[src/rtl/rf_wgt_pp.sv]
// Double-buffered (ping-pong) weight register file for one PE row.
// Weights stream serially into a shadow bank while the active bank feeds the MACs.
//
// Ports:
//   clk, rstn      - rising-edge clock, async active-low reset
//   wgt_in*        - serial weight word with valid/ready handshake
//   swap           - commit a full shadow bank to the active bank
//   rot            - rotate the active bank by one tap
//   clear          - flush the shadow bank (active bank untouched)
//   wgt_out        - active bank, tap i at [i*DW +: DW]
//   active_valid   - active bank holds committed weights
//   shadow_full    - shadow bank holds DEPTH words
//   load_cnt       - words currently in the shadow bank
//   swap_err       - one-cycle pulse after a swap request on a non-full shadow
module rf_wgt_pp #(
    parameter int DW    = 8,
    parameter int DEPTH = 3,
    parameter int CW    = $clog2(DEPTH + 1)
) (
    input  logic                clk,
    input  logic                rstn,
    input  logic [DW-1:0]       wgt_in,
    input  logic                wgt_in_valid,
    output logic                wgt_in_ready,
    input  logic                swap,
    input  logic                rot,
    input  logic                clear,
    output logic [DEPTH*DW-1:0] wgt_out,
    output logic                active_valid,
    output logic                shadow_full,
    output logic [CW-1:0]       load_cnt,
    output logic                swap_err
);

    typedef enum logic {
        S_LOAD,
        S_FULL
    } state_e;

    state_e        state_q, state_d;
    logic [DW-1:0] sh_q  [DEPTH];
    logic [DW-1:0] sh_d  [DEPTH];
    logic [DW-1:0] act_q [DEPTH];
    logic [DW-1:0] act_d [DEPTH];
    logic [CW-1:0] cnt_q, cnt_d;
    logic          av_q, av_d;
    logic          err_q, err_d;
    logic          accept;
    logic          swap_take;

    // Clear has top priority on the shadow side and also suppresses the swap.
    assign accept    = wgt_in_valid && (state_q == S_LOAD);
    assign swap_take = swap && (state_q == S_FULL) && !clear;

    always_comb begin
        state_d = state_q;
        cnt_d   = cnt_q;
        sh_d    = sh_q;
        act_d   = act_q;
        av_d    = av_q;
        err_d   = 1'b0;

        if (clear) begin
            state_d = S_LOAD;
            cnt_d   = '0;
            for (int i = 0; i < DEPTH; i++) begin
                sh_d[i] = '0;
            end
        end else if (swap_take) begin
            act_d   = sh_q;
            av_d    = 1'b1;
            cnt_d   = '0;
            state_d = S_LOAD;
        end else begin
            // A swap on the edge that loads the last word is still an error.
            err_d = swap;
            if (accept) begin
                sh_d[0] = wgt_in;
                for (int i = 1; i < DEPTH; i++) begin
                    sh_d[i] = sh_q[i-1];
                end
                cnt_d = cnt_q + CW'(1);
                if (cnt_q == CW'(DEPTH - 1)) begin
                    state_d = S_FULL;
                end
            end
        end

        if (rot && av_q && !swap_take) begin
            act_d[0] = act_q[DEPTH-1];
            for (int i = 1; i < DEPTH; i++) begin
                act_d[i] = act_q[i-1];
            end
        end
    end

    always_ff @(posedge clk or negedge rstn) begin
        if (!rstn) begin
            state_q <= S_LOAD;
            cnt_q   <= '0;
            av_q    <= 1'b0;
            err_q   <= 1'b0;
            for (int i = 0; i < DEPTH; i++) begin
                sh_q[i]  <= '0;
                act_q[i] <= '0;
            end
        end else begin
            state_q <= state_d;
            cnt_q   <= cnt_d;
            av_q    <= av_d;
            err_q   <= err_d;
            sh_q    <= sh_d;
            act_q   <= act_d;
        end
    end

    for (genvar g = 0; g < DEPTH; g++) begin : g_out
        assign wgt_out[g*DW +: DW] = act_q[g];
    end

    assign wgt_in_ready = (state_q == S_LOAD);
    assign shadow_full  = (state_q == S_FULL);
    assign load_cnt     = cnt_q;
    assign active_valid = av_q;
    assign swap_err     = err_q;

endmodule

[config.mk]
export PLATFORM = ihp-sg13g2
export DESIGN_NAME = rf_wgt_pp
export DESIGN_NICKNAME = d
export VERILOG_FILES = /design/src/rtl/rf_wgt_pp.sv
export SDC_FILE = /design/constraint.sdc
export NUM_CORES = 1
export LEC_CHECK = 0
export BUFFER_PORTS_ARGS = -buffer_cell sg13g2_buf_2
export CAP_MARGIN = 20
export CORE_MARGIN = 20
export CORE_UTILIZATION = 25
export DETAILED_ROUTE_END_ITERATION = 10
export PLACE_DENSITY = 0.47
export SYNTH_ARGS = -nofsm -noshare
export SYNTH_HDL_FRONTEND = slang
export SYNTH_SLANG_ARGS = --single-unit
export TNS_END_PERCENT = 10
[constraint.sdc]
create_clock -name clk -period 1.5 [get_ports clk]
set_clock_uncertainty 0.2 [all_clocks]
set_input_delay 0.15 -clock clk [delete_from_list [all_inputs] [get_ports clk]]
set_output_delay 0.15 -clock clk [all_outputs]
set_load 0.1 [all_outputs]
[ihp-sg13g2_excerpts/config.mk]
# Some lines of ihp-sg13g2/config.mk
# The design's config.mk overrides what is set with ?=.
export DONT_USE_CELLS += \
sg13g2_lgcp_1 \
sg13g2_sighold \
sg13g2_slgcp_1 \
sg13g2_dfrbp_2
export CORE_MARGIN ?= 17.5
export PLACE_DENSITY ?= 0.65
export MIN_ROUTING_LAYER    ?= Metal2
export MAX_ROUTING_LAYER    ?= Metal5
[ihp-sg13g2_excerpts/tech.lef]
# Some lines of ihp-sg13g2/lef/sg13g2_tech.lef
LAYER Metal1
  TYPE ROUTING ;
  DIRECTION HORIZONTAL ;
  PITCH 0.42 ;
  WIDTH 0.16 ;
END Metal1
LAYER Metal2
  TYPE ROUTING ;
  DIRECTION VERTICAL ;
  PITCH 0.48 ;
  WIDTH 0.20 ;
END Metal2
LAYER Metal3
  TYPE ROUTING ;
  DIRECTION HORIZONTAL ;
  PITCH 0.42 ;
  WIDTH 0.20 ;
END Metal3
LAYER Metal4
  TYPE ROUTING ;
  DIRECTION VERTICAL ;
  PITCH 0.48 ;
  WIDTH 0.20 ;
END Metal4
LAYER Metal5
  TYPE ROUTING ;
  DIRECTION HORIZONTAL ;
  PITCH 0.42 ;
  WIDTH 0.20 ;
END Metal5
# Some lines of ihp-sg13g2/lef/sg13g2_stdcell.lef
SITE CoreSite
  CLASS CORE ;
  SIZE 0.48 BY 3.78 ;
END CoreSite
[ihp-sg13g2_excerpts/setRC.tcl]
# Some lines of ihp-sg13g2/setRC.tcl
# kohm/um and pF/um, for estimates until the routed wires are extracted.
set_layer_rc -layer Metal2 -resistance 2.53519E-03 -capacitance 1.69121E-04
set_layer_rc -layer Metal3 -resistance 1.54329E-03 -capacitance 1.82832E-04
set_layer_rc -layer Metal4 -resistance 6.31424E-04 -capacitance 1.66454E-04
set_layer_rc -layer Metal5 -resistance 6.84051E-04 -capacitance 8.57431E-05
set_wire_rc -signal -resistance 2.07259E-03 -capacitance 1.73072E-04
set_wire_rc -clock -resistance 2.48603E-03 -capacitance 1.44812E-04
[ihp-sg13g2_excerpts/cells.lib]
/* An excerpt, not the whole library; the values are those that the flow read. It holds, for a
   selection of cell families, the type with the most total area after synthesis. It also covers
   part of the worst setup path after synthesis. Some of that path's arcs have their delay table, in
   full. Everything else is left out. */
/* ihp-sg13g2/lib/sg13g2_stdcell_typ_1p20V_25C.lib */
library (sg13g2_stdcell_typ_1p20V_25C) {
  delay_model : table_lookup;
  capacitive_load_unit (1,pf);
  leakage_power_unit : "1pW";
  time_unit : "1ns";
  voltage_unit : "1V";
  nom_temperature : 25;
  nom_voltage : 1.2;
  operating_conditions (sg13g2_stdcell_typ_1p20V_25C) {
    process : 1;
    temperature : 25;
    voltage : 1.2;
  }
  lu_table_template (TIMING_DELAY_7x7ds1) {
    variable_1 : input_net_transition;
    variable_2 : total_output_net_capacitance;
  }
  cell (sg13g2_a21oi_1) {
    area : 9.072;
    pin (Y) {
      direction : "output";
      function : "!((A1*A2)+B1)";
      max_capacitance : 0.3;
      timing () {
        related_pin : "A2";
        timing_sense : negative_unate;
        timing_type : combinational;
        cell_rise (TIMING_DELAY_7x7ds1) {
          index_1 ("0.0186, 0.0966, 0.174, 0.3294, 0.6408, 1.263, 2.5074");
          index_2 ("0.001, 0.0234, 0.039, 0.0648, 0.108, 0.18, 0.3");
          values ( \
            "0.0549455, 0.186451, 0.276798, 0.42621, 0.675843, 1.09195, 1.7847", \
            "0.0831245, 0.219637, 0.310125, 0.459486, 0.709508, 1.12567, 1.81979", \
            "0.100136, 0.247476, 0.338835, 0.488364, 0.738427, 1.15533, 1.84734", \
            "0.12236, 0.296557, 0.393826, 0.546295, 0.796906, 1.21322, 1.90683", \
            "0.149599, 0.375366, 0.487611, 0.654506, 0.914106, 1.33362, 2.02739", \
            "0.180584, 0.486707, 0.627909, 0.826543, 1.11728, 1.56075, 2.26428", \
            "0.221985, 0.635455, 0.826465, 1.08257, 1.43728, 1.94731, 2.70578" \
          );
        }
      }
    }
    pin (A1) {
      direction : "input";
      capacitance : 0.00301392;
    }
    pin (A2) {
      direction : "input";
      capacitance : 0.00304949;
    }
    pin (B1) {
      direction : "input";
      capacitance : 0.00287829;
    }
  }
  cell (sg13g2_dfrbpq_1) {
    area : 48.9888;
    cell_leakage_power : 510.516;
    pin (Q) {
      direction : "output";
      function : "IQ";
      max_capacitance : 0.3;
    }
    pin (CLK) {
      direction : "input";
      capacitance : 0.00276968;
    }
    pin (D) {
      direction : "input";
      capacitance : 0.00141962;
    }
    pin (RESET_B) {
      direction : "input";
      capacitance : 0.00508666;
    }
    ff (IQ,IQN) {
      clear : "RESET_B'";
      clocked_on : "CLK";
      next_state : "D";
    }
  }
  cell (sg13g2_inv_1) {
    area : 5.4432;
    pin (Y) {
      direction : "output";
      function : "!(A)";
      max_capacitance : 0.3;
      timing () {
        related_pin : "A";
        timing_sense : negative_unate;
        timing_type : combinational;
        cell_rise (TIMING_DELAY_7x7ds1) {
          index_1 ("0.0186, 0.0966, 0.174, 0.3294, 0.6408, 1.263, 2.5074");
          index_2 ("0.001, 0.0234, 0.039, 0.0648, 0.108, 0.18, 0.3");
          values ( \
            "0.0205647, 0.0848969, 0.128137, 0.199515, 0.318905, 0.518173, 0.849492", \
            "0.0398334, 0.127379, 0.172342, 0.243951, 0.363448, 0.563548, 0.894211", \
            "0.0494593, 0.16103, 0.211237, 0.285953, 0.405855, 0.604919, 0.93662", \
            "0.06145, 0.213087, 0.276414, 0.363301, 0.491278, 0.693125, 1.02497", \
            "0.0755205, 0.288689, 0.374069, 0.487653, 0.64212, 0.86334, 1.20383", \
            "0.0904964, 0.386189, 0.508826, 0.663145, 0.869187, 1.1435, 1.52963", \
            "0.103076, 0.507299, 0.680755, 0.904929, 1.19043, 1.56201, 2.05537" \
          );
        }
      }
    }
    pin (A) {
      direction : "input";
      capacitance : 0.00286745;
    }
  }
  cell (sg13g2_mux2_1) {
    area : 18.144;
    cell_leakage_power : 246.339;
    pin (X) {
      direction : "output";
      function : "(!S*A0)+(S*A1)";
      max_capacitance : 0.3;
    }
    pin (A0) {
      direction : "input";
      capacitance : 0.00278055;
    }
    pin (A1) {
      direction : "input";
      capacitance : 0.00288461;
    }
    pin (S) {
      direction : "input";
      capacitance : 0.00505031;
    }
  }
  cell (sg13g2_nand2_1) {
    area : 7.2576;
    cell_leakage_power : 81.2456;
    pin (Y) {
      direction : "output";
      function : "!(A*B)";
      max_capacitance : 0.3;
    }
    pin (A) {
      direction : "input";
      capacitance : 0.00288593;
    }
    pin (B) {
      direction : "input";
      capacitance : 0.00297812;
    }
  }
}
**After elaboration in Yosys (flattened, before gate mapping)**

Cells that the tools add are included.

- Flip-flop bits (word level): 53
- Input port bits: 14
- Output and inout port bits: 30
- Word-level logic and storage cells: 46

- Add/sub/neg operators: 1
- Equality and inequality tests: 3
- Muxes and demuxes: 15
- Bitwise operators: 2
- Reductions and logical operators: 15

Operators by type and width:

| cell | number |
|---|---|
| 24-bit 2-to-1 mux | 6 |
| 2-bit AND reduction | 4 |
| 1-bit 2-to-1 mux | 6 |
| 2-bit 2-to-1 mux | 3 |
| 3-bit nonzero test | 2 |
| 1-bit logical AND | 5 |
| 2-bit nonzero test | 2 |
| 2-bit by 1-bit adder with 2-bit output, second input constant | 1 |
| 2-bit equality test, second input constant | 1 |
| 1-bit zero test | 2 |
| 2-bit by 1-bit inequality test with 1-bit output, second input constant | 1 |
| 2-bit inequality test, second input constant | 1 |
| 1-bit NOT | 2 |

**Depth between registers and ports, before layout**

- Depth after elaboration: 6
- Gate-level depth with buffers: 5

**Worst setup path after synthesis**

No wires, ideal clock.

- Path kind: register to register
- Start: register state_q (netlist: shadow_full)
- End: register state_q (netlist: shadow_full)
- Arrival time: 1.143 ns
- Required time: 1.174 ns
- Slack: 0.031 ns
- Cell stages (with the launch flop): 5
- Path buffers: 1
- Path through: dfrbpq_1 -> buf_8 -> inv_1 -> nand4_1 -> a21oi_1

- Longest elaborated chain between the ends: 4

Ends and longest elaborated chain:

| item | line | RTL |
|---|---|---|
| from (decl) | 40 | `state_e state_q, state_d;` |
| from (signal assigned) | 108 | `state_q <= state_d;` |
| 1-bit NOT | -- |  |
| named net wgt_in_ready | 24 | `output logic wgt_in_ready,` |
| 1-bit logical AND | 52 | `assign accept = wgt_in_valid && (state_q == S_LOAD);` |
| 3-bit nonzero test (no line) | -- |  |
| 2-bit AND reduction (no line) | -- |  |

The timed path passes the listed nets, and every way through them passes these cells.
A chain may end at the register's enable or synchronous reset.

**Final worst setup path**

- Start: input port clear
- End: register act_q, in the netlist wgt_out[9]

- Longest elaborated chain between the ends: 6

Ends and longest elaborated chain:

| item | line | RTL |
|---|---|---|
| from (decl) | 27 | `input logic clear,` |
| 1-bit zero test | 53 | `assign swap_take = swap && (state_q == S_FULL) && !clear;` |
| 1-bit logical AND | 53 |  |
| 1-bit zero test | 89 | `if (rot && av_q && !swap_take) begin` |
| 1-bit logical AND | 89 |  |
| 2-bit by 1-bit inequality test with 1-bit output (no line) / 2-bit nonzero test (equally long branches) | -- |  |
| 2-bit AND reduction (no line) | -- |  |
| to (signal assigned) | 113 | `act_q <= act_d;` |
| to (decl) | 43 | `logic [DW-1:0] act_q [DEPTH];` |

Several ways; a longest one is shown, not always the timed one.

**Use of the excerpt's cells after synthesis**

Cells by type:

| library cell | number | total area (µm²) |
|---|---|---|
| dfrbpq_1 | 53 | 2596.4 |
| mux2_1 | 40 | 725.8 |
| nand2_1 | 51 | 370.1 |
| a21oi_1 | 27 | 244.9 |
| inv_1 | 3 | 16.3 |
| types not in the excerpt (14) | 34 | 495.3 |
| all cells | 208 | 4448.9 |

**Cell delays on the worst setup path before layout**

No wires, ideal clock.

- Path kind: register to register
- Launch clock arrival: 0.0000 ns

Arc by arc:

| library cell | arc | edge in and out | slew at the input (ns) | fanout | output load (pF) | arc delay (ns) | output arrival (ns) |
|---|---|---|---|---|---|---|---|
| dfrbpq_1 | CLK->Q | rise->fall | 0.0000 | 2 | 0.1084 | 0.3884 | 0.3884 |
| buf_8 | A->X | fall->fall | 0.3325 | 10 | 0.0297 | 0.1726 | 0.5609 |
| inv_1 | A->Y | fall->rise | 0.0402 | 3 | 0.1058 | 0.3252 | 0.8862 |
| nand4_1 | A->Y | rise->fall | 0.4318 | 1 | 0.0030 | 0.1634 | 1.0496 |
| a21oi_1 | A2->Y | fall->rise | 0.1324 | 1 | 0.0014 | 0.0936 | 1.1432 |

- Arrival time: 1.1432 ns
- Required time: 1.1738 ns
- Slack: 0.0306 ns

==> results.toml <==
[outcome]
status = "complete, no violations"

[placed_design]
hpwl_um = 6040
place.gp.congestion = 0.499
placedInstanceArea_mm2 = 0.00487
io_buffers = 43

[worst_setup_path]
crit_family = "buffers and inverters"
r2r_slack_ns = 0.25
max_stage_delay_ns = 0.34
worst-setup-path-type = "in -> reg"
critPathCaptureType = "flip-flop"
required_ns = 1.42
path_cells = "dlygate4sd3_1, buf_2, nand3b_1, buf_4, buf_1, mux2_1"
cp-start-kind = "input pin"
cp_max_fo = 8
crit_buf_inv = 4
r2r_cells = 5
rr_endpoint = "load_cnt[0]"
r2r-start = "shadow_full"
arrival_ns = 1.24
slowest_stage = "dlygate4sd3_1"

[floorplanning]
initial_core_util_pct = 26.0
row_count = 34
io_pins = 44
die-width_um = 173
die_y_um = 173
die_area_mm2 = 0.0301
tapCellCount = 0
core_mm2 = 0.0171

[yosys]
yosysTopAreaCell = "dfrbpq_1"
yosysSeqAreaShare_pct = 58.4
ys.warnings.count = 1
synthCells = 208
syn_nets = 222
synth_top_area_share_pct = 58.4
synthTopCellsByArea = "dfrbpq_1 58%, mux2_1 16%, nand2_1 8.3%, a21oi_1 5.5%, mux2_2 4.0%"
ys_ff_latch = 53
mappedNetlistArea_mm2 = 0.00445
syn_area_per_cell_um2 = 21.4
ys_types = 19

[timing]
setup_tns_ns = 0
drv_fanout = 0
setup_viol = 0
fmax_mhz = 758
final.period_utilization_pct = 88.0
finalHoldViolCount = 0
relSlewSlack_pct = 90.5
rsz0062_at_grt = "false"
slew_viol_final = 0
finalCriticalPeriod_ns = 1.32
worstMarginPinSlew_ns = 0.239

[grt]
grt_pass1_vias = 1781
grt_max_degree = 9
track_usage_pct = 3.64
grt.overflow.total = 0
grt_first_pass_wirelength_um = 12100
antenna_found_initial = 0

[cts]
cts_tree = "built"
clk_latency_ns = 0.23
numCtsBuffers = 9
htree_levels = 3
clockBufferDepth = 2
cts_setup_buffers = 0
path_clk_slew_ns = 0.05
cts_sinks = 53
root_buffer = "buf_4"

[drt]
metal3_length_um = 3660
metal2_length_um = 4140
vias_per_cell = 5.52
detail_route.wl_per_cell_um = 26.8
first_pass_iters = 4
dr.first_iter.drc_count = 63
ant_nets = 0
drt_wl_total_um = 7830
num_vias = 1611
drc = 0
wl_metal4_um = 37

[min_path]
min-delay-start = "sh_q[5]"
worst_hold_path_type = "reg -> reg"
hold_depth = 2
holdPathEnd = "sh_q[5]"

[pwr]
p_leak_nw = 765
ir_worst_vdd_mv = 7.64
switching_share_pct = 25.2
p_int_w = 0.00255
pwr-share-comb_pct = 22.1
switching_power_w = 0.000859
p_per_area_mw_per_mm2 = 653
seqPwrFrac_pct = 62.8
pwr-share-clk_pct = 15.1

[finish]
area_delta_synth_final_pct = 17.6
finalInstanceArea_mm2 = 0.00523
antenna_cells = 0
final_nets = 305
final_layout_size_suffix_gt1_share_pct = 22.9

[flow_run]
cap_violations = 0
-- area by class of cell --
cell class              instances  area, um^2
multi-input cells             139        1650
clock inverters                 3        16.3
clock buffers                   9         131
flip-flops and latches         53        2600
repair buffers                 85         826
inverters                       3        16.3
fillers                      1139       11900
-- routing by layer --
metal | global-route usage (%) | share of wire, % | vias to the layer above
Metal5 | 0 | 0 | -
Metal4 | 0 | 0.47 | 0
Metal3 | 5.84 | 47 | 2
Metal2 | 9.10 | 53 | 692
Metal1 | - | - | 917
-- registers in the layout, summed over array words and instances (netlist names) --
| signal | flops |
|---|---|
| sh_q | 24 |
| swap_err | 1 |
| shadow_full | 1 |
| active_valid | 1 |
| load_cnt | 2 |
| wgt_out | 24 |
-- worst max-delay path by stage --
stage / slack, ns / cells after the start / from / endpoint
global route: 0.15 / 6 / clear / wgt_out[11]
global placement: 0.29 / 4 / active_valid / wgt_out[3]
detailed placement: 0.27 / 5 / clear / wgt_out[10]
finish: 0.18 / 6 / clear / wgt_out[9]
CTS: 0.17 / 6 / clear / wgt_out[9]
floorplan: 0.03 / 4 / shadow_full / shadow_full
-- power by group through the flow --
stage	clock [W]	sequential (W)	combinational (W)
after detailed placement	0	0.00217	0.000745
final	0.000516	0.00214	0.000754
after floorplan	0	0.00252	0.000240
after global routing	0.000585	0.00215	0.000796
after global placement	0	0.00217	0.000744
after CTS	0.000540	0.00214	0.000769
-- cell usage in the layout, fill, tap and decap left out --
cell and count:
inv_1 6, or2_1 1, buf_2 46, dfrbpq_1 53
nand3_1 2, nand2_2 1, nand2_1 51, nor2b_2 1
mux2_1 40, nand3b_1 1, mux2_2 9, buf_4 10
nand4_1 1, buf_1 25, dlygate4sd3_1 13, xor2_1 1
nor3_1 1, nand2b_1 3, a21oi_1 27
-- metrics by stage --
stage                     util (%)  power (W)  setup slack [ns]  hold WS (ns)  instances
final                         30.6    0.00341             0.181        0.0991        292
after global routing          30.6    0.00353             0.151         0.114        292
after CTS                     30.6    0.00345             0.168         0.105        292
after detailed placement      28.5    0.00292             0.270        0.0912        267
after global placement        28.5    0.00292             0.286        0.0905        267
after floorplan                  -    0.00276            0.0306        0.0470        208
-- synthesized netlist by cell type, drive strengths merged --
| master | instances |
|---|---|
| inv | 3 |
| nand2 | 52 |
| or2 | 1 |
| nand3b | 1 |
| nand2b | 3 |
| nand4 | 1 |
| buf | 13 |
| a21oi | 27 |
| mux2 | 49 |
| dfrbpq | 53 |
| nor3 | 1 |
| nand3 | 2 |
| nor2b | 1 |
| xor2 | 1 |
-- kinds of logic after synthesis --
kind of cell / after synthesis / share of synthesized area [%]
buffers and inverters: 16 / 4.65
multiplexers: 49 / 20.4
AO/OA/AOI/OAI: 27 / 5.51
flip-flops: 53 / 58.4
AND/OR/NAND/NOR: 62 / 10.8
XOR/XNOR: 1 / 0.326
-- repair_timing --
action	in CTS	in global routing
hold buffers	13	0
resized for setup	0	0
endpoints found under the hold margin	14	0
-- tightest hold or removal path, delay by kind of cell, from the launching register on --
family          cells  cell delay (ns)
compound gates      1             0.05
flops               1             0.18
simple gates        1             0.03
Note: power is estimated with default switching activity, not from simulation.
